**config.mk**
```make
export PLATFORM = asap7
export DESIGN_NAME = exe_seq
export DESIGN_NICKNAME = d
export VERILOG_FILES = /design/src/rtl/exe_seq.sv
export SDC_FILE = /design/constraint.sdc
export NUM_CORES = 1
export LEC_CHECK = 0
export BUFFER_PORTS_ARGS = -buffer_cell BUFx4_ASAP7_75t_R
export CORE_ASPECT_RATIO = 1.75
export CORE_MARGIN = 3
export CORE_UTILIZATION = 50
export CORNER = BC
export CTS_CLUSTER_SIZE = 40
export DETAILED_ROUTE_END_ITERATION = 12
export GPL_TIMING_DRIVEN = 0
export PLACE_DENSITY = 0.75
export SYNTH_ARGS = -nofsm -noshare
export SYNTH_HDL_FRONTEND = slang
export SYNTH_SLANG_ARGS = --single-unit
```
**constraint.sdc**
```tcl
# times in ps, capacitances in fF
create_clock -name clk -period 230 [get_ports clk]
set_clock_uncertainty 20 [all_clocks]
set_input_delay 46 -clock clk [delete_from_list [all_inputs] [get_ports clk]]
set_output_delay 46 -clock clk [all_outputs]
set_load 0.5 [all_outputs]
```
**src/rtl/exe_seq.sv**
```systemverilog
// Block/element execution sequencer: walks blocks 0..i_last, and per block
// elements 0..j_last, emitting compute cycles and source/matrix read addresses.
module exe_seq #(
  parameter int I_W = 2,
  parameter int J_W = 6
) (
  input  logic             clk,
  input  logic             rst,
  input  logic             s_init,
  input  logic [I_W-1:0]   i_last_cfg,
  input  logic [J_W-1:0]   j_last_cfg,
  input  logic             stall,
  input  logic             abort,
  input  logic             out_busy,
  input  logic             out_fin,
  output logic             k_init,
  output logic             exec,
  output logic [I_W+J_W-1:0] exec_src_addr,
  output logic [J_W-1:0]   exec_mat_addr,
  output logic             k_fin,
  output logic             s_fin,
  output logic             busy
);

  typedef enum logic [2:0] {
    S_IDLE, S_ARM, S_RUN, S_KFIN, S_WAIT_OUT, S_DONE
  } state_t;

  state_t         r_state, w_nxt;
  logic [I_W-1:0] r_i, r_i_last;
  logic [J_W-1:0] r_j, r_j_last;
  logic           w_run;

  assign w_run = (r_state == S_RUN);

  always_comb begin
    w_nxt = r_state;
    case (r_state)
      S_IDLE:     if (s_init) w_nxt = S_ARM;
      S_ARM:      if (!out_busy) w_nxt = S_RUN;
      S_RUN:      if (!stall && (r_j == r_j_last)) w_nxt = S_KFIN;
      S_KFIN:     w_nxt = (r_i == r_i_last) ? S_WAIT_OUT : S_ARM;
      S_WAIT_OUT: if (out_fin) w_nxt = S_DONE;
      S_DONE:     w_nxt = S_IDLE;
      default:    w_nxt = S_IDLE;
    endcase
    if (abort) w_nxt = S_IDLE;
  end

  always_ff @(posedge clk) begin
    if (rst) begin
      r_state  <= S_IDLE;
      r_i      <= '0;
      r_j      <= '0;
      r_i_last <= '0;
      r_j_last <= '0;
    end else begin
      r_state <= w_nxt;
      // Counters only advance on non-aborted cycles; an abort leaves them for the next s_init to clear.
      if (!abort) begin
        case (r_state)
          S_IDLE: if (s_init) begin
            r_i_last <= i_last_cfg;
            r_j_last <= j_last_cfg;
            r_i      <= '0;
            r_j      <= '0;
          end
          S_ARM:  if (!out_busy) r_j <= '0;
          S_RUN:  if (!stall && (r_j != r_j_last)) r_j <= r_j + 1'b1;
          S_KFIN: if (r_i != r_i_last) r_i <= r_i + 1'b1;
          default: ;
        endcase
      end
    end
  end

  // Done pulses are suppressed in an aborted cycle so a cancelled job never reports completion.
  assign k_init        = (r_state == S_ARM) && !out_busy;
  assign exec          = w_run && !stall;
  assign exec_src_addr = w_run ? {r_i, r_j} : '0;
  assign exec_mat_addr = w_run ? r_j : '0;
  assign k_fin         = (r_state == S_KFIN) && !abort;
  assign s_fin         = (r_state == S_DONE) && !abort;
  assign busy          = (r_state != S_IDLE);

endmodule

```
==> results.cfg <==
[pwr]
power.switching_uw = 71.1
leakagePower_nw = 18.5
power_frac_seq = 0.433
p_comb_frac = 0.177
p_sw_frac = 0.230
internal_power_uw = 238
p_per_area_mw_per_mm2 = 12200
ir_drop_uv = 6600
clkPwrFrac = 0.389

[critical_path]
arrival_ps = 169
reg2reg_from = r_state[0]
critPathRequiredTime_ps = 164
cp-end-kind = output pin
reg2reg_slack_ps = 19
reg2reg_depth = 7
crit_type = reg2out
cp_max_fo = 7
rr_endpoint = r_i[1]
start_kind = flop

[hold_path]
worst_hold_startpoint = rst
whs_path_depth = 2
min_to = r_i[1]
hold_path.class = in2reg

[cells_and_area]
areaGrowthSynthToFinish_pct = 37.8
nFillCells = 193
antenna_cells = 0
layout-drive-gt1-share = 0.540
fin_nets = 216

[routing]
dr.pass1.iters = 2
vias = 1496
routed_wl_um = 468
drtAntennaViolNets = 0
wl_m3_um = 229
drc_errors = 0
drt-wirelength-per-cell_um = 1.83
wl_m2_um = 140
via_per_inst = 5.84
drt_iter0_drc = 32
wl_m4_um = 61

[synth]
yosys_register_bits = 19
syn_area_per_cell_um2 = 0.119
yosysTopAreaCell = DFFHQNx1
yosysSeqAreaShare = 0.301
ys.flop_type = DFFHQNx1
netlist_instances = 154
synthesis.nets = 169
synth_cell_types = 29
synthTopCellsByCount = DFFHQNx1 (19), INVx1 (19), AND2x2 (16)
synth_top_area_frac = 0.301
ys.warnings.count = 1
synthArstFlopShare = 0
ys_top_cells_by_area = DFFHQNx1 (30%), AND2x2 (7.6%), OA211x2 (5.7%)
syn_area_um2 = 18.4

[clock_tree]
clockBufferDepth = 2
h-tree-depth = 1
cts_tree = done
cts-root-buf = BUFx2
cts_buffers = 3
clkSinkCount = 19
clk_latency_ps = 36
cts.reportedPaths.clkPinSlew_ps = 29

[global_route]
grt_start_max_net_pins = 13
track_usage = 0.0386
grt_pass1_vias = 1506
grt_overflow = 0
grt_pass1_wl_um = 735

[floorplanning]
start_util = 0.536
fp-row-count = 28
die_area_um2 = 148
core-area_um2 = 34.3
io-pin-count = 34
die_width_um = 10.6
die_h_um = 14.0

[placed_design]
dp_hpwl_um = 377
port_buffers = 32
gp_congestion = 0.514

[sta]
rsz0062_at_grt = yes
final.min_clock_period_ps = 235
fin_setup_tns_ps = -29.3
hold_slack_ps = 4.10
slew_viol_final = 0
max_freq_ghz = 4.26
fin_crit_sh = 1.02
final_hold_viol_count = 0
worst_pin_slew_ps = 43.0
slew_headroom = 0.866
setup_ws_ps = -4.90
setup-violations-final = 8

[flow_run]
drv_cap = 0

[outcome]
violations = setup timing
status = finished, violations left
## routing by layer
layer | vias up | GRT usage | share of wire
M7 | - | 0 | 0
M6 | 0 | 0 | 0
M5 | 0 | 0.0213 | 0.077
M4 | 22 | 0.0275 | 0.13
M3 | 74 | 0.0793 | 0.49
M2 | 791 | 0.0606 | 0.30
M1 | 609 | - | -
## critical path: stages (launching register included)
cell and delay, ps:
DFFHQNx1 44, INVx2 16, AND3x4 26, AND2x2 17, BUFx2 12, BUFx4 16
## stage by stage
stage / util / setup slack [ps] / total power, mW / instances / instance area (um^2)
2_1_floorplan: - / 27.6 / 0.176 / 154 / 18.4
3_3_place_gp: 0.679 / 4.65 / 0.189 / 242 / 23.3
3_5_place_dp: 0.679 / 2.65 / 0.190 / 242 / 23.3
4_1_cts: 0.730 / -7.19 / 0.310 / 253 / 25.0
5_1_grt: 0.739 / -9.67 / 0.316 / 256 / 25.3
6_report: 0.739 / -4.90 / 0.309 / 256 / 25.3
## cell type report
| class | instances | area (um^2) | area share |
|---|---|---|---|
| buffer | 14 | 1.28 | 0.0507 |
| clock buffer | 4 | 0.656 | 0.0259 |
| inverter | 21 | 0.991 | 0.0391 |
| multi-input combinational | 100 | 10.9 | 0.430 |
| sequential | 19 | 5.55 | 0.219 |
| tap | 56 | 1.63 | 0.0645 |
| timing repair buffer | 42 | 4.32 | 0.170 |
## cell families (layout without fill, tap and decap cells)
kind of cell,Yosys count,count (layout),synth area share
and+or+nand+nor,61,62,0.311
buffers and inverters,36,81,0.127
AOI/OAI and AO/OA,30,30,0.190
DFF,19,19,0.301
xor gates and xnor gates,8,8,0.0714
## power by group through the flow
stage / sequential (mW) / clock (mW) / combinational, mW
floorplan: 0.138 / 0 / 0.0379
CTS: 0.134 / 0.122 / 0.0541
detailed placement: 0.139 / 0 / 0.0513
finish: 0.134 / 0.120 / 0.0548
global placement: 0.138 / 0 / 0.0507
global route: 0.134 / 0.125 / 0.0572
## timing repair
item,4_1_cts,5_1_grt
endpoints found under the setup margin,16,11
endpoints found under the hold margin,0,0
hold buffers,0,0
resized for setup,10,1
setup buffers,7,3
cloned,1,0
pin swaps,3,2
## worst max-delay path by stage
stage / end / cells after the start / slack, ps / from
after floorplan: r_i_last[1] / 6 / 28 / r_state[0]
after global placement: exec_src_addr[4] / 5 / 5 / r_state[0]
after detailed placement: exec_src_addr[4] / 5 / 3 / r_state[0]
after CTS: exec_src_addr[4] / 4 / -7 / r_state[0]
after global routing: exec_src_addr[4] / 5 / -10 / r_state[1]
final: exec_src_addr[4] / 5 / -5 / r_state[1]
## state kept, by name, indices dropped and copies added (netlist names)
register  count
r_i           2
r_state       3
r_i_last      2
r_j           6
r_j_last      6
## layout by cell type (no fill, tap or decap), types with 2 or more instances in the layout
cell,n
OR5x1,2
XNOR2x1,2
XNOR2x2,6
AND3x1,9
INVx2,2
OAI21x1,3
BUFx4,30
NOR2x1,4
OA211x2,9
BUFx3,11
OR4x1,4
BUFx2,11
AO221x1,2
AND4x1,3
BUFx6f,6
AO32x1,4
AO21x1,3
AND2x2,15
AOI21x1,2
AND3x4,2
OR2x2,3
OA21x2,5
NAND2x1,9
INVx1,18
OR3x1,8
DFFHQNx1,18
Note: power is estimated with default switching activity, not from simulation.
